### config.mk
export PLATFORM = ihp-sg13g2
export DESIGN_NAME = mem_arbiter
export DESIGN_NICKNAME = d
export VERILOG_FILES = /design/src/rtl/mem_arbiter.sv
export SDC_FILE = /design/constraint.sdc
export NUM_CORES = 1
export LEC_CHECK = 0
export BUFFER_PORTS_ARGS = -buffer_cell sg13g2_buf_4
export CORE_MARGIN = 30
export CORE_UTILIZATION = 45
export CTS_CLUSTER_DIAMETER = 150
export CTS_CLUSTER_SIZE = 7
export DETAILED_ROUTE_END_ITERATION = 10
export PLACE_DENSITY = 0.88
export REMOVE_ABC_BUFFERS = 1
export SYNTH_ARGS = -nofsm -noshare
export SYNTH_HDL_FRONTEND = slang
export SYNTH_SLANG_ARGS = --single-unit
### constraint.sdc
create_clock -name clk -period 3.54 [get_ports clk]
set_input_delay 0.531 -clock clk [delete_from_list [all_inputs] [get_ports clk]]
set_output_delay 0.531 -clock clk [all_outputs]
set_load 0.1 [all_outputs]
### src/rtl/mem_arbiter.sv
// mem_arbiter: shares one memory command port between an instruction-fetch
// requester (if_*) and a data requester (dm_*). Exactly one transaction is
// outstanding on the memory port at any time.
//
// Ports
//   clk, reset                 clock (rising edge) / async active-high reset
//   if_req, if_addr, if_kill   fetch request, word address, pipeline flush
//   if_done, if_rdata, if_err  fetch response pulse, data, bus error
//   dm_req, dm_we, dm_addr,
//   dm_wdata, dm_be            data request (1=store), address, data, enables
//   dm_done, dm_rdata, dm_err  data response pulse, load data, bus error
//   mem_req, mem_we, mem_addr,
//   mem_wdata, mem_be          registered memory command
//   mem_ack, mem_rdata         memory completion pulse and read data
//   dbg_state                  current FSM state (IDLE/IF_BUSY/DM_BUSY/IF_DROP)
//
// Handshake: a requester raises *_req with stable address/data and holds it
// until the matching *_done pulse. A request still high in the done cycle is
// taken as the next request, so the requester drops *_req in that cycle if it
// has nothing more to issue. On the memory side mem_req and the command stay
// stable until the cycle mem_ack is seen; mem_req is low the following cycle.
module mem_arbiter #(
  parameter int unsigned XLEN    = 32,
  parameter int unsigned TIMEOUT = 255
) (
  input  logic            clk,
  input  logic            reset,
  input  logic            if_req,
  input  logic [XLEN-1:0] if_addr,
  input  logic            if_kill,
  output logic            if_done,
  output logic [XLEN-1:0] if_rdata,
  output logic            if_err,
  input  logic            dm_req,
  input  logic            dm_we,
  input  logic [XLEN-1:0] dm_addr,
  input  logic [XLEN-1:0] dm_wdata,
  input  logic [3:0]      dm_be,
  output logic            dm_done,
  output logic [XLEN-1:0] dm_rdata,
  output logic            dm_err,
  output logic            mem_req,
  output logic            mem_we,
  output logic [XLEN-1:0] mem_addr,
  output logic [XLEN-1:0] mem_wdata,
  output logic [3:0]      mem_be,
  input  logic            mem_ack,
  input  logic [XLEN-1:0] mem_rdata,
  output logic [1:0]      dbg_state
);

  localparam logic [1:0] ST_IDLE    = 2'd0;
  localparam logic [1:0] ST_IF_BUSY = 2'd1;
  localparam logic [1:0] ST_DM_BUSY = 2'd2;
  localparam logic [1:0] ST_IF_DROP = 2'd3;

  // Last wait count before a timeout fires: TIMEOUT busy cycles without ack.
  localparam logic [7:0] WAIT_LAST = 8'(TIMEOUT - 1);

  logic [1:0]      state_q, state_d;
  logic [7:0]      wait_q, wait_d;
  logic [1:0]      dm_run_q, dm_run_d;
  logic            mem_req_q, mem_req_d;
  logic            mem_we_q, mem_we_d;
  logic [XLEN-1:0] mem_addr_q, mem_addr_d;
  logic [XLEN-1:0] mem_wdata_q, mem_wdata_d;
  logic [3:0]      mem_be_q, mem_be_d;
  logic            if_done_q, if_done_d;
  logic [XLEN-1:0] if_rdata_q, if_rdata_d;
  logic            if_err_q, if_err_d;
  logic            dm_done_q, dm_done_d;
  logic [XLEN-1:0] dm_rdata_q, dm_rdata_d;
  logic            dm_err_q, dm_err_d;

  logic grant_if, grant_dm, timeout_hit;

  // Data normally wins; after two data grants in a row while fetch was
  // waiting, fetch takes the next slot. A killed fetch is not eligible.
  assign grant_if = (state_q == ST_IDLE) && if_req && !if_kill &&
                    (!dm_req || (dm_run_q == 2'd2));
  assign grant_dm = (state_q == ST_IDLE) && dm_req && !grant_if;

  assign timeout_hit = (state_q != ST_IDLE) && !mem_ack && (wait_q == WAIT_LAST);

  always_comb begin
    state_d     = state_q;
    wait_d      = wait_q;
    dm_run_d    = dm_run_q;
    mem_req_d   = mem_req_q;
    mem_we_d    = mem_we_q;
    mem_addr_d  = mem_addr_q;
    mem_wdata_d = mem_wdata_q;
    mem_be_d    = mem_be_q;
    // Response outputs are single-cycle and read as zero outside done.
    if_done_d   = 1'b0;
    if_rdata_d  = '0;
    if_err_d    = 1'b0;
    dm_done_d   = 1'b0;
    dm_rdata_d  = '0;
    dm_err_d    = 1'b0;

    if (!if_req) dm_run_d = 2'd0;

    case (state_q)
      ST_IDLE: begin
        if (grant_if) begin
          state_d     = ST_IF_BUSY;
          wait_d      = 8'd0;
          dm_run_d    = 2'd0;
          mem_req_d   = 1'b1;
          mem_we_d    = 1'b0;
          mem_addr_d  = if_addr;
          mem_wdata_d = '0;
          mem_be_d    = 4'hF;
        end else if (grant_dm) begin
          state_d     = ST_DM_BUSY;
          wait_d      = 8'd0;
          if (if_req) dm_run_d = (dm_run_q == 2'd2) ? 2'd2 : dm_run_q + 2'd1;
          mem_req_d   = 1'b1;
          mem_we_d    = dm_we;
          mem_addr_d  = dm_addr;
          mem_wdata_d = dm_wdata;
          mem_be_d    = dm_be;
        end
      end
      ST_IF_BUSY: begin
        if (mem_ack || timeout_hit) begin
          state_d   = ST_IDLE;
          mem_req_d = 1'b0;
          // A flush in the completion cycle discards the response.
          if (!if_kill) begin
            if_done_d  = 1'b1;
            if_rdata_d = mem_ack ? mem_rdata : '0;
            if_err_d   = !mem_ack;
          end
        end else begin
          wait_d = wait_q + 8'd1;
          if (if_kill) state_d = ST_IF_DROP;
        end
      end
      ST_DM_BUSY: begin
        if (mem_ack || timeout_hit) begin
          state_d    = ST_IDLE;
          mem_req_d  = 1'b0;
          dm_done_d  = 1'b1;
          dm_rdata_d = (mem_ack && !mem_we_q) ? mem_rdata : '0;
          dm_err_d   = !mem_ack;
        end else begin
          wait_d = wait_q + 8'd1;
        end
      end
      ST_IF_DROP: begin
        // Let the killed fetch finish on the bus, then return silently.
        if (mem_ack || timeout_hit) begin
          state_d   = ST_IDLE;
          mem_req_d = 1'b0;
        end else begin
          wait_d = wait_q + 8'd1;
        end
      end
      default: state_d = ST_IDLE;
    endcase
  end

  always_ff @(posedge clk or posedge reset) begin
    if (reset) begin
      state_q     <= ST_IDLE;
      wait_q      <= 8'd0;
      dm_run_q    <= 2'd0;
      mem_req_q   <= 1'b0;
      mem_we_q    <= 1'b0;
      mem_addr_q  <= '0;
      mem_wdata_q <= '0;
      mem_be_q    <= 4'h0;
      if_done_q   <= 1'b0;
      if_rdata_q  <= '0;
      if_err_q    <= 1'b0;
      dm_done_q   <= 1'b0;
      dm_rdata_q  <= '0;
      dm_err_q    <= 1'b0;
    end else begin
      state_q     <= state_d;
      wait_q      <= wait_d;
      dm_run_q    <= dm_run_d;
      mem_req_q   <= mem_req_d;
      mem_we_q    <= mem_we_d;
      mem_addr_q  <= mem_addr_d;
      mem_wdata_q <= mem_wdata_d;
      mem_be_q    <= mem_be_d;
      if_done_q   <= if_done_d;
      if_rdata_q  <= if_rdata_d;
      if_err_q    <= if_err_d;
      dm_done_q   <= dm_done_d;
      dm_rdata_q  <= dm_rdata_d;
      dm_err_q    <= dm_err_d;
    end
  end

  assign if_done   = if_done_q;
  assign if_rdata  = if_rdata_q;
  assign if_err    = if_err_q;
  assign dm_done   = dm_done_q;
  assign dm_rdata  = dm_rdata_q;
  assign dm_err    = dm_err_q;
  assign mem_req   = mem_req_q;
  assign mem_we    = mem_we_q;
  assign mem_addr  = mem_addr_q;
  assign mem_wdata = mem_wdata_q;
  assign mem_be    = mem_be_q;
  assign dbg_state = state_q;

endmodule

# After elaboration in Yosys (flattened, before gate mapping)
# Cells that the tools add are included.
# word_totals
wordCells	95
latchBits	0
in_bits	139
memories	0
output_inout_bits	140
register_bits	150
mem_bits_rw	0
mem_bits_ro	0
# classes
n_mul	0
eq_ne	10
n_addsub	2
shift	0
bitwise_logic	0
n_lt_le_gt_ge	0
n_reduce_logical	24
div_mod_pow	0
mux	45
# ops
cell	count
32-bit 2-to-1 mux	11
8-bit 2-to-1 mux	3
2-bit 2-to-1 mux	11
8-bit case mux with 2 select lines	1
1-bit 2-to-1 mux	15
8-bit by 1-bit adder with 8-bit output (second input constant)	1
8-bit == test (second input constant)	1
1-bit logical AND	8
4-bit 2-to-1 mux	2
2-bit == test (second input constant)	3
3-bit != test (second input constant)	2
2-bit case mux with 3 select lines	1
2-bit AND reduction	3
1-bit zero test	5
2-bit by 1-bit != test with 1-bit output (second input constant)	2
2-bit nonzero test	2
3-bit AND reduction	1
3-bit OR reduction	1
2-bit by 1-bit adder with 2-bit output (second input constant)	1
2-bit by 1-bit == test with 1-bit output (second input constant)	1
2-bit zero test	1
1-bit logical OR	2
2-bit != test (second input constant)	1
1-bit case mux with 2 select lines	1
2-bit OR reduction	1

# Depth between registers and ports, before layout
# Gate-level depths: netlist (run 1).
# depth
word_depth	9
ltp_mapped	8
mapped_depth_nobuf	5

# Worst setup path after synthesis (run 1)
# Ideal clock, no wire load.
# synth_path
path_type	reg2reg
startpoint	register state_q[1] (netlist: dbg_state[1])
endpoint	register mem_addr_q[10] (netlist: mem_addr[10])
n_path_buf	2
slack_ps	2188
synth_period_minus_slack_ps	1352
setup_ps	122
arrival_ps	1230
path_stages_with_launch	7
required_ps	3418
path_cell_list	dfrbpq_1 > nor2_2 > and3_1 > buf_8 > buf_8 > mux2_1 > mux2_1
# synth_between
elab_chain_cells	8
word_cells_on_any_way	10
classes_between	1 x mux; 9 x reduce/logical
# synth_lines
element	line_no	source
from (decl)	60	logic [1:0] state_q, state_d;
from (signal assigned)	182	state_q <= state_d;
2-bit zero test *	79, 81, 104	
1-bit logical AND (3 in a row)	79	assign grant_if = (state_q == ST_IDLE) && if_req && !if_kill &&
1-bit zero test	81	assign grant_dm = (state_q == ST_IDLE) && dm_req && !grant_if;
1-bit logical AND	81	
2-bit nonzero test (no source line)	--	
2-bit AND reduction (no source line)	--	
to (signal assigned)	187	mem_addr_q <= mem_addr_d;
to (decl)	65	logic [XLEN-1:0] mem_addr_q, mem_addr_d;
# Mark *: on every way between the ends. The rest lies on a longest branch, timed or not.
# A chain may end at the register's enable or synchronous reset.

# Worst setup path after layout (run 1)
# layout_path
startpoint	register state_q[1] (netlist: dbg_state[1])
endpoint	register mem_addr_q[11] (netlist: mem_addr[11])
# Same word-level chain as after synthesis.

==> qor.log, run 1 <==
[run_status] outcome finished, violations left
[run_status] failing checks max-fanout violations
[timing] RSZ-0062 raised after global routing false
[setup_path] type of element launching the critical path flop
[synth] most frequent cell after synthesis sg13g2_dfrbpq_1
[timing] transition time at the pin with the least slew margin 342 ps
[clock_tree] Inserted Clock Buffers 49
[flow_run] maximum capacitance violations 0
[timing] number of setup violations in the final report 0
[synth] biggest area consumer among synthesized cells sg13g2_dfrbpq_1
[drt] final antenna-violating net count 0
[global_routing] Tot GR Track Use 0.0833
[setup_path] Critical Setup Path Class reg -> reg
[setup_path] type of element capturing the critical path flop
[timing] part of the cycle the worst path needs 0.485
[timing] number of pins with negative max-slew slack in the final report 0
[clock_tree] clk sinks 150
[setup_path] required time worst endpoint 3780 ps
[clock_tree] root buffer cell sg13g2_buf_8
[synth] count of yosys warnings during synthesis 1
[synth] register bit total from synthesis 150
[global_routing] first-pass GRT wire length 42,700 um
[timing] Final Hold Vio Count 0
[global_routing] pin count of the biggest net entering global routing 17
[floorplan] area of the core 24,300 um2
[floorplan] number of placement rows 41
[drt] post-detailed-routing wire length 30,000 um
[global_routing] total congestion overflow 0
[floorplan] # IOs 279
[setup_path] slowest library cell on the worst path sg13g2_and3_1
[clock_tree] H-Tree Level Count 5
[synth] synthesized instance count 498
[clock_tree] Post-CTS Resized 0
[floorplan] die outline width 217 um
[power_and_ir_drop] leakage power of the design 656 nW
[drt] vias after detailed routing 4,791
[setup_path] largest stage delay on the critical path 260 ps
[drt] Starting DRT DRC Count 257
[synth] biggest area contributors in the synthesized netlist sg13g2_dfrbpq_1, sg13g2_mux2_1, sg13g2_nor2_1
[final_layout] area added between synthesis and finish 49.8%
[power_and_ir_drop] overall power of the completed layout 6.86 mW
[clock_tree] CTS tree done
[timing] setup total negative slack 0 ps
[timing] fin crit period 1720 ps
[synth] library cells used by synthesis 33
[setup_path] worst path cell trace nor2_2 -> and3_1 -> buf_1 -> buf_1 -> buf_1 -> mux2_1 -> mux2_1
[hold_path] type of the tightest min-delay check reg -> reg
[drt] post-detailed-route via-to-cell ratio 5.59
[global_routing] antenna violations before repair 0
[timing] Relative slew margins 0.864
[placement] Routability Congestion 0.604
[clock_tree] number of setup buffers added after CTS 0
[clock_tree] Clk Latency, worst-skew pair 370 ps
[synth] mapped cell area 11,100 um2
[power_and_ir_drop] VDD IR-drop max 6.52 mV
[synth] sequential area share after synthesis 0.664
[setup_path] cell seen most often among critical-path stages sg13g2_buf_1
[clock_tree] clock-pin slew of the registers on the worst-case setup and hold paths 20 ps
[power_and_ir_drop] Power per Cell Area 414 nW/um2
[timing] upper clock frequency limit 582 MHz
[timing] final clock skew 15.5 ps
[placement] count of input and output buffers 278
[floorplan] die extent in y 217 um
[drt] number of remaining DRC errors 0
[synth] prevailing post-synth register cell sg13g2_dfrbpq_1
[floorplan] Die ar. 47,000 um2
[setup_path] Data arrival, critical path 1960 ps
[final_layout] diodes inserted 0
[floorplan] starting utilization of the core area 0.456
[final_layout] FILL cells 1,036
[synth] synth cell count leaders sg13g2_dfrbpq_1, sg13g2_nor2_1, sg13g2_mux2_1
[synth] Synth top area share 0.664
[synth] mean post-synth cell area 22.2 um2
[final_layout] net total in the final layout 988
[clock_tree] Hold-fix buffers, CTS 0
[drt] average wire per cell in the routed design 35.0 um
[final_layout] ratio of cells with drive above 1 in the final layout 0.392
[setup_path] Crit Path Max Fanout 8
[timing] max-fanout violation count 1
[floorplan] number of well taps 0
[global_routing] via count of the first global-routing pass 5,059
[drt] DRT Pass-1 Iters 4
[placement] dpl hpwl 24,700 um
[clock_tree] maximum clock path buffer count 3
report_power, final:
part,switching [mW],total [mW],internal (mW)
sequential,0.136,2.88,2.74
clock,0.580,1.93,1.35
combinational,1.45,2.06,0.609
total,2.17,6.86,4.70
final timing paths:
| path | slack, ps | startpoint | endpoint | cells after the start |
|---|---|---|---|---|
| min in group asynchronous | 530 | reset | if_rdata[0]$_DFF_PP0_ | 2 |
| min reg2reg | 300 | mem_wdata[17]$_DFFE_PP0P_ | mem_wdata[17]$_DFFE_PP0P_ | 2 |
| min | 300 | mem_wdata[17]$_DFFE_PP0P_ | mem_wdata[17]$_DFFE_PP0P_ | 2 |
| max in group asynchronous | 2130 | reset | mem_wdata[24]$_DFFE_PP0P_ | 6 |
| max reg2reg | 1820 | dbg_state[1]$_DFFE_PP0P_ | mem_addr[11]$_DFFE_PP0P_ | 7 |
| max | 1820 | dbg_state[1]$_DFFE_PP0P_ | mem_addr[11]$_DFFE_PP0P_ | 7 |
critical path: cells and delay by family, from the launching register on:
| family | cells | cell delay, ps |
|---|---|---|
| buf+inv | 3 | 620 |
| simple gates | 2 | 420 |
| mux | 2 | 330 |
| flops | 1 | 230 |
registers in the layout, summed over array words and instances (netlist names):
name       count
dbg_state      2
dm_done        1
dm_err         1
dm_rdata      32
dm_run_q       2
if_done        1
if_err         1
if_rdata      32
mem_addr      32
mem_be         4
mem_req        1
mem_wdata     32
mem_we         1
wait_q         8
layout by cell type (no fill, tap or decap), types with 4 or more instances in the layout:
master and n:
sg13g2_buf_4 278, sg13g2_nand2_1 46, sg13g2_buf_16 16, sg13g2_buf_1 57
sg13g2_nand4_1 4, sg13g2_nor2_1 69, sg13g2_mux2_1 65, sg13g2_inv_1 52
sg13g2_nor3_1 4, sg13g2_o21ai_1 8, sg13g2_dfrbpq_1 150, sg13g2_nand3_1 13
sg13g2_buf_8 33, sg13g2_a22oi_1 35
routing by layer:
layer   vias to the layer above  global-route usage  routed length (um)
Metal1                     2486                   -                   -
Metal2                     2237               0.227               17700
Metal3                       68               0.118               11800
Metal4                        0                   0                 535
Metal5                        -                   0                   0
per-stage QoR:
stage	instances	instance area, um2	hold slack [ps]	util	setup WS, ps
finish	857	16600	302	0.683	1820
global route	857	16600	286	0.683	1690
CTS	857	16600	302	0.683	1800
detailed placement	798	15000	294	0.619	1510
global placement	798	15000	290	0.619	1610
floorplan	463	10600	282	-	245
cells by family after synthesis:
kind of cell    synth area share
simple gates               0.113
flops                      0.664
buf+inv                   0.0661
mux                        0.108
compound gates            0.0470
xor+xnor                 0.00131
layout make-up:
| cell class | instances | area, um2 | share of cell area |
|---|---|---|---|
| inverter | 43 | 236 | 0.0142 |
| timing repair buffer | 335 | 4450 | 0.268 |
| sequential | 150 | 7350 | 0.443 |
| clock inverter | 10 | 54.4 | 0.00328 |
| multi-input combinational | 270 | 2980 | 0.180 |
| clock buffer | 49 | 1500 | 0.0908 |
No activity file was read; power rests on OpenSTA's default activity.
==> run 2: changes to the inputs <==
Clock period 3.54 ns to 1.7 ns, I/O delays scaled along.
==> run 2 against run 1 <==
The run still ends with max-fanout violations unresolved. Critical path depth decreased by 1. Cell count increased by 1.8%. Sequential power increased by 110%. Clock power increased by 110%. Utilization increased by 0.58 points. Non-clock buffer count increased by 15. Total power increased by 110%. Hold slack got worse by 250 ps.
==> qor.log, run 2 (synthesis results as in run 1) <==
[drt] number of remaining DRC errors 0 [unchanged]
[placement] dpl hpwl 24,900 um [+0.67%]
[floorplan] Die ar. 47,000 um2 [unchanged]
[final_layout] diodes inserted 0 [unchanged]
[timing] part of the cycle the worst path needs 0.782 [+0.297]
[global_routing] antenna violations before repair 0 [unchanged]
[drt] DRT Pass-1 Iters 5 [+1]
[clock_tree] maximum clock path buffer count 3 [unchanged]
[final_layout] final core utilization 0.689 [+0.00584]
[setup_path] type of element launching the critical path flop
[global_routing] Tot GR Track Use 0.0835 [+0.000243]
[global_routing] pin count of the biggest net entering global routing 17 [unchanged]
[floorplan] number of placement rows 41 [unchanged]
[final_layout] area added between synthesis and finish 51.1%
[timing] upper clock frequency limit 752 MHz [+29%]
[global_routing] first-pass GRT wire length 42,700 um [-0.17%]
[clock_tree] Post-CTS Resized 0 [unchanged]
[power_and_ir_drop] Power per Cell Area 857 nW/um2 [+110%]
[clock_tree] H-Tree Level Count 5 [unchanged]
[floorplan] starting utilization of the core area 0.456 [unchanged]
[placement] count of input and output buffers 278 [unchanged]
[floorplan] die extent in y 217 um [unchanged]
[clock_tree] Clk Latency, worst-skew pair 370 ps [about the same]
[clock_tree] clock-pin slew of the registers on the worst-case setup and hold paths 30 ps [about the same]
[floorplan] die outline width 217 um [unchanged]
[floorplan] # IOs 279 [unchanged]
[setup_path] Critical Setup Path Class reg -> reg
[final_layout] commonest non-fill, non-tap cells in the layout sg13g2_buf_4, sg13g2_dfrbpq_1, sg13g2_nor2_1
[setup_path] number of stages on the worst setup path 6 [-1]
[setup_path] timing endpoint of the critical path mem_wdata[20]$_DFFE_PP0P_
[clock_tree] Inserted Clock Buffers 49 [unchanged]
[setup_path] length in cells of the worst reg-to-reg path 6 [-1]
[drt] post-detailed-routing wire length 30,100 um [+0.44%]
[drt] Starting DRT DRC Count 264 [+2.7%]
[setup_path] R2R Setup Slk 370 ps [-1450 ps]
[final_layout] net total in the final layout 1,003 [+1.5%]
[timing] RSZ-0062 raised after global routing false
[setup_path] largest stage delay on the critical path 270 ps [about the same]
[drt] average wire per cell in the routed design 34.6 um [-1.3%]
[timing] final clock skew 5.15 ps [-10.4 ps]
[final_layout] total area of multi-input combinational cells 2980 um2 [unchanged]
[setup_path] CP bufs+invs 3 [unchanged]
[setup_path] worst path cell trace nor2_2 -> and3_1 -> buf_1 -> buf_1 -> a22oi_1 -> inv_1
[timing] setup total negative slack 0 ps [unchanged]
[clock_tree] CTS tree done
[final_layout] register area 7350 um2 [unchanged]
[power_and_ir_drop] leakage power of the design 645 nW [-1.6%]
[drt] final antenna-violating net count 0 [unchanged]
[floorplan] number of well taps 0 [unchanged]
[setup_path] Crit Path Max Fanout 8 [unchanged]
[timing] fin crit period 1330 ps [-389 ps]
[global_routing] total congestion overflow 0 [unchanged]
[hold_path] type of the tightest min-delay check in -> reg
[setup_path] Largest delay share family, worst path buffers and inverters
[clock_tree] number of setup buffers added after CTS 0 [unchanged]
[clock_tree] clk sinks 150 [unchanged]
[drt] vias after detailed routing 4,948 [+3.3%]
[global_routing] via count of the first global-routing pass 5,055 [-0.079%]
[setup_path] cell seen most often among critical-path stages sg13g2_buf_1
[placement] Routability Congestion 0.595 [-1.4%]
[flow_run] maximum capacitance violations 0 [unchanged]
[setup_path] end of the worst register-to-register path mem_wdata[20]$_DFFE_PP0P_
[timing] Final Hold Vio Count 0 [unchanged]
[final_layout] most common cell after layout, fill and taps aside sg13g2_buf_4
[run_status] outcome finished, violations left
[setup_path] Data arrival, critical path 1580 ps [-380 ps]
[final_layout] FILL cells 1,038 [+0.19%]
[power_and_ir_drop] VDD IR-drop max 15.4 mV [+140%]
[clock_tree] root buffer cell sg13g2_buf_8
[final_layout] ratio of cells with drive above 1 in the final layout 0.393 [+0.00128]
[timing] Relative slew margins 0.860 [-0.00390]
[setup_path] type of element capturing the critical path flop
[setup_path] required time worst endpoint 1950 ps [-1830 ps]
[timing] number of pins with negative max-slew slack in the final report 0 [unchanged]
[floorplan] area of the core 24,300 um2 [unchanged]
[timing] max-fanout violation count 1 [unchanged]
[timing] transition time at the pin with the least slew margin 352 ps [+9.78 ps]
[setup_path] crit path from dbg_state[1]$_DFFE_PP0P_
[drt] post-detailed-route via-to-cell ratio 5.67 [+1.5%]
[clock_tree] Hold-fix buffers, CTS 0 [unchanged]
[run_status] failing checks max-fanout violations
[setup_path] slowest library cell on the worst path sg13g2_and3_1
[timing] number of setup violations in the final report 0 [unchanged]
[setup_path] launching point of the worst reg2reg path dbg_state[1]$_DFFE_PP0P_
-- run 2: changes by cell type in the layout (fill, tap and decap cells not counted) --
cell,before,now
sg13g2_buf_1,57,65
sg13g2_buf_4,278,279
sg13g2_buf_2,0,5
sg13g2_buf_8,33,34
-- run 2: how the worst min path moves through the flow --
stage                                   start                   endpoint  cells past startpoint  slack (ps)
finish                          mem_rdata[13]     dm_rdata[13]$_DFF_PP0_                      3          50
global route                    mem_rdata[27]     dm_rdata[27]$_DFF_PP0_                      3          20
CTS                             mem_rdata[26]     if_rdata[26]$_DFF_PP0_                      3          30
detailed placement  mem_wdata[30]$_DFFE_PP0P_  mem_wdata[30]$_DFFE_PP0P_                      2         300
global placement    mem_wdata[11]$_DFFE_PP0P_  mem_wdata[11]$_DFFE_PP0P_                      2         290
floorplan               wait_q[7]$_DFFE_PP0P_      wait_q[7]$_DFFE_PP0P_                      1         280
-- run 2: layout make-up --
class	count	area share
flip-flops and latches	150	0.440
repair buffers	350	0.275
multi-input cells	270	0.178
clock buffers	49	0.0900
inverters	43	0.0141
clock inverters	10	0.00326
-- run 2: worst min-delay path: stages --
cell and delay (ps):
sg13g2_buf_4 60, sg13g2_nand2_1 40, sg13g2_nor2_1 30
-- run 2: metal layers --
metal,track usage,part of all wire,wire length [um],vias to the layer above
Metal3,0.117,0.39,11700,124
Metal1,-,-,-,2516
Metal4,0.00137,0.033,1010,0
Metal2,0.228,0.58,17400,2308
Metal5,0,0,0,-
-- run 2: report_power, final --
group / internal [mW] / switching [mW] / total [mW]
Clock: 2.80 / 1.19 / 4.00
Sequential: 5.71 / 0.289 / 6.00
Combinational: 1.28 / 3.03 / 4.32
Total: 9.80 / 4.52 / 14.3
-- run 2: through the flow --
step	hold WS (ps)	instance area, um2	power (mW)	std cells	setup slack [ps]
global placement	291	15200	10.3	813	371
finish	47.9	16700	14.3	872	370
CTS	25.3	16700	14.4	872	363
floorplan	282	10600	8.99	463	-1320
detailed placement	295	15200	10.4	813	307
global route	17.5	16700	14.7	872	240
==> run 3: changes to the inputs <==
Clock period 1.7 ns to 1.36 ns, I/O delays scaled along.
==> run 3 against run 2 <==
The run still ends with max-fanout violations unresolved. Largest power group unchanged. Highest routed layer unchanged. Utilization rose by 3.1 points. Cell count rose by 4.7%. First-iteration DRC count rose by 11%. Wire length rose by 5.2%. Worst setup slack got worse by 320 ps. Largest cell class unchanged. Total power rose by 26%.
==> qor.log, run 3 (synthesis results as in run 1) <==
[timing] Relative slew margins 0.909 [+0.0490]
[timing] max-fanout violation count 1 [unchanged]
[final_layout] area added between synthesis and finish 57.9%
[floorplan] die outline width 217 um [unchanged]
[timing] fin crit period 1310 ps
[setup_path] required time worst endpoint 1610 ps [-340 ps]
[drt] post-detailed-route via-to-cell ratio 5.58 [-1.7%]
[floorplan] starting utilization of the core area 0.456 [unchanged]
[floorplan] Die ar. 47,000 um2 [unchanged]
[drt] detailed-routed wire length on Metal4 986 um [-2.1%]
[power_and_ir_drop] Power per Cell Area 1030 nW/um2 [+21%]
[setup_path] Crit Path Max Fanout 8 [unchanged]
[setup_path] largest stage delay on the critical path 380 ps [+110 ps]
[timing] hold slack 23.2 ps [-24.7 ps]
[hold_path] type of the tightest min-delay check in -> reg
[placement] count of input and output buffers 278 [unchanged]
[drt] vias after detailed routing 5,093 [+2.9%]
[setup_path] Critical Setup Path Class in -> reg
[timing] RSZ-0062 raised after global routing false
[timing] Final Hold Vio Count 0 [unchanged]
[power_and_ir_drop] VDD IR-drop max 17.9 mV [+16%]
[timing] number of setup violations in the final report 0 [unchanged]
[timing] part of the cycle the worst path needs 0.964
[drt] average wire per cell in the routed design 34.7 um [+0.43%]
[final_layout] diodes inserted 0 [unchanged]
[drt] post-detailed-routing wire length 31,700 um [+5.2%]
[floorplan] area of the core 24,300 um2 [unchanged]
[floorplan] number of placement rows 41 [unchanged]
[timing] number of pins with negative max-slew slack in the final report 0 [unchanged]
[timing] final clock skew 7.58 ps [+2.43 ps]
[timing] upper clock frequency limit 762 MHz
[global_routing] pin count of the biggest net entering global routing 17 [unchanged]
[drt] DRT Metal2 WL 18,900 um [+8.4%]
[clock_tree] root buffer cell sg13g2_buf_8
[placement] # placed instances 816 [+0.37%]
[placement] dpl hpwl 24,900 um [about the same]
[setup_path] CP bufs+invs 3 [unchanged]
[run_status] outcome finished, violations left
[final_layout] net total in the final layout 1,044 [+4.1%]
[global_routing] antenna violations before repair 0 [unchanged]
[clock_tree] Clk Latency, worst-skew pair 370 ps [about the same]
[setup_path] Largest delay share family, worst path buffers and inverters
[global_routing] total congestion overflow 0 [unchanged]
[clock_tree] clock-pin slew of the registers on the worst-case setup and hold paths 30 ps [about the same]
[setup_path] worst path cell trace dlygate4sd3_1 -> buf_4 -> nor2b_2 -> nand2_2 -> nand3_1 -> buf_1 -> mux2_1 -> mux2_1
[floorplan] die extent in y 217 um [unchanged]
[setup_path] cell seen most often among critical-path stages sg13g2_mux2_1
[final_layout] commonest non-fill, non-tap cells in the layout sg13g2_buf_4, sg13g2_dfrbpq_1, sg13g2_nor2_1
[setup_path] type of element capturing the critical path flop
[drt] final antenna-violating net count 0 [unchanged]
[setup_path] type of element launching the critical path input pin
[floorplan] # IOs 279 [unchanged]
[floorplan] number of well taps 0 [unchanged]
[clock_tree] clk sinks 150 [unchanged]
[flow_run] maximum capacitance violations 0 [unchanged]
[drt] DRT Pass-1 Iters 4 [-1]
[drt] wire length on Metal3 11,800 um [+0.96%]
[final_layout] ratio of cells with drive above 1 in the final layout 0.400 [+0.00643]
[placement] Routability Congestion 0.596 [+0.15%]
[final_layout] most common cell after layout, fill and taps aside sg13g2_buf_4
[global_routing] Tot GR Track Use 0.0871 [+0.00354]
[clock_tree] H-Tree Level Count 5 [unchanged]
[setup_path] slowest library cell on the worst path sg13g2_dlygate4sd3_1
[power_and_ir_drop] overall power of the completed layout 18.1 mW [+26%]
[clock_tree] maximum clock path buffer count 3 [unchanged]
[power_and_ir_drop] leakage power of the design 616 nW [-4.5%]
[global_routing] via count of the first global-routing pass 5,173 [+2.3%]
[final_layout] Finished Layout Cells 913 [+4.7%]
[timing] transition time at the pin with the least slew margin 229 ps [-123 ps]
[clock_tree] Inserted Clock Buffers 49 [unchanged]
[global_routing] first-pass GRT wire length 44,500 um [+4.3%]
[run_status] failing checks max-fanout violations
[clock_tree] CTS tree done
[drt] Starting DRT DRC Count 292 [+11%]
[drt] number of remaining DRC errors 0 [unchanged]
[setup_path] Data arrival, critical path 1560 ps [-20 ps]
run 3: cell types whose count changed in the layout (fill, tap and decap cells not counted), sizes merged:
| cell | delta |
|---|---|
| buf | +6 |
| dlygate4sd3 | +35 |
run 3: final timing paths:
path,start,endpoint,slack (ps),cells past startpoint
worst max-delay path,if_req,mem_addr[27]$_DFFE_PP0P_,50,8
worst min-delay path,dm_be[0],mem_be[0]$_DFFE_PP0P_,20,3
worst max register to register,dbg_state[1]$_DFFE_PP0P_,mem_addr[27]$_DFFE_PP0P_,140,5
worst min register to register,mem_wdata[24]$_DFFE_PP0P_,mem_wdata[24]$_DFFE_PP0P_,300,2
max in group asynchronous,reset,mem_addr[1]$_DFFE_PP0P_,700,5
min in group asynchronous,reset,dm_rdata[0]$_DFF_PP0_,180,2
run 3: where the power goes:
group	switching [mW]	internal [mW]
combinational	3.82	1.71
clock	1.53	3.51
sequential	0.355	7.14
total	5.70	12.4
run 3: worst register-to-register path: stages, from the launching register on:
cell	delay (ps)
sg13g2_dfrbpq_1	230
sg13g2_nor2_2	160
sg13g2_nand3_1	160
sg13g2_buf_1	220
sg13g2_mux2_1	200
sg13g2_mux2_1	130
run 3: through the flow:
stage | instance area (um2) | setup TNS (ps) | worst slack [ps] | utilization
final | 17500 | 0 | 48.3 | 0.720
after global routing | 17500 | 0 | 14.8 | 0.720
after CTS | 17300 | 0 | 59.9 | 0.715
after detailed placement | 15300 | 0 | 73.5 | 0.631
after global placement | 15300 | 0 | 153 | 0.631
after floorplan | 10600 | -291610 | -1610 | -
run 3: area by class of cell:
cell class                 count  area (um2)
inverter                      43         236
fill                         974        6780
sequential                   150        7350
multi-input combinational    270        2980
clock buffer                  49        1500
clock inverter                10        54.4
timing repair buffer         391        5340
run 3: what timing repair did:
| action | CTS | global route |
|---|---|---|
| setup endpoints to repair | 0 | 20 |
| endpoints found under the hold margin | 53 | 8 |
| hold buffers | 28 | 7 |
| resized for setup | 0 | 1 |
| setup buffers | 0 | 3 |
run 3: routing by layer:
| metal | share of wire | track usage |
|---|---|---|
| Metal2 | 0.60 | 0.241 |
| Metal3 | 0.37 | 0.118 |
| Metal4 | 0.031 | 0.00229 |
| Metal5 | 0 | 0 |
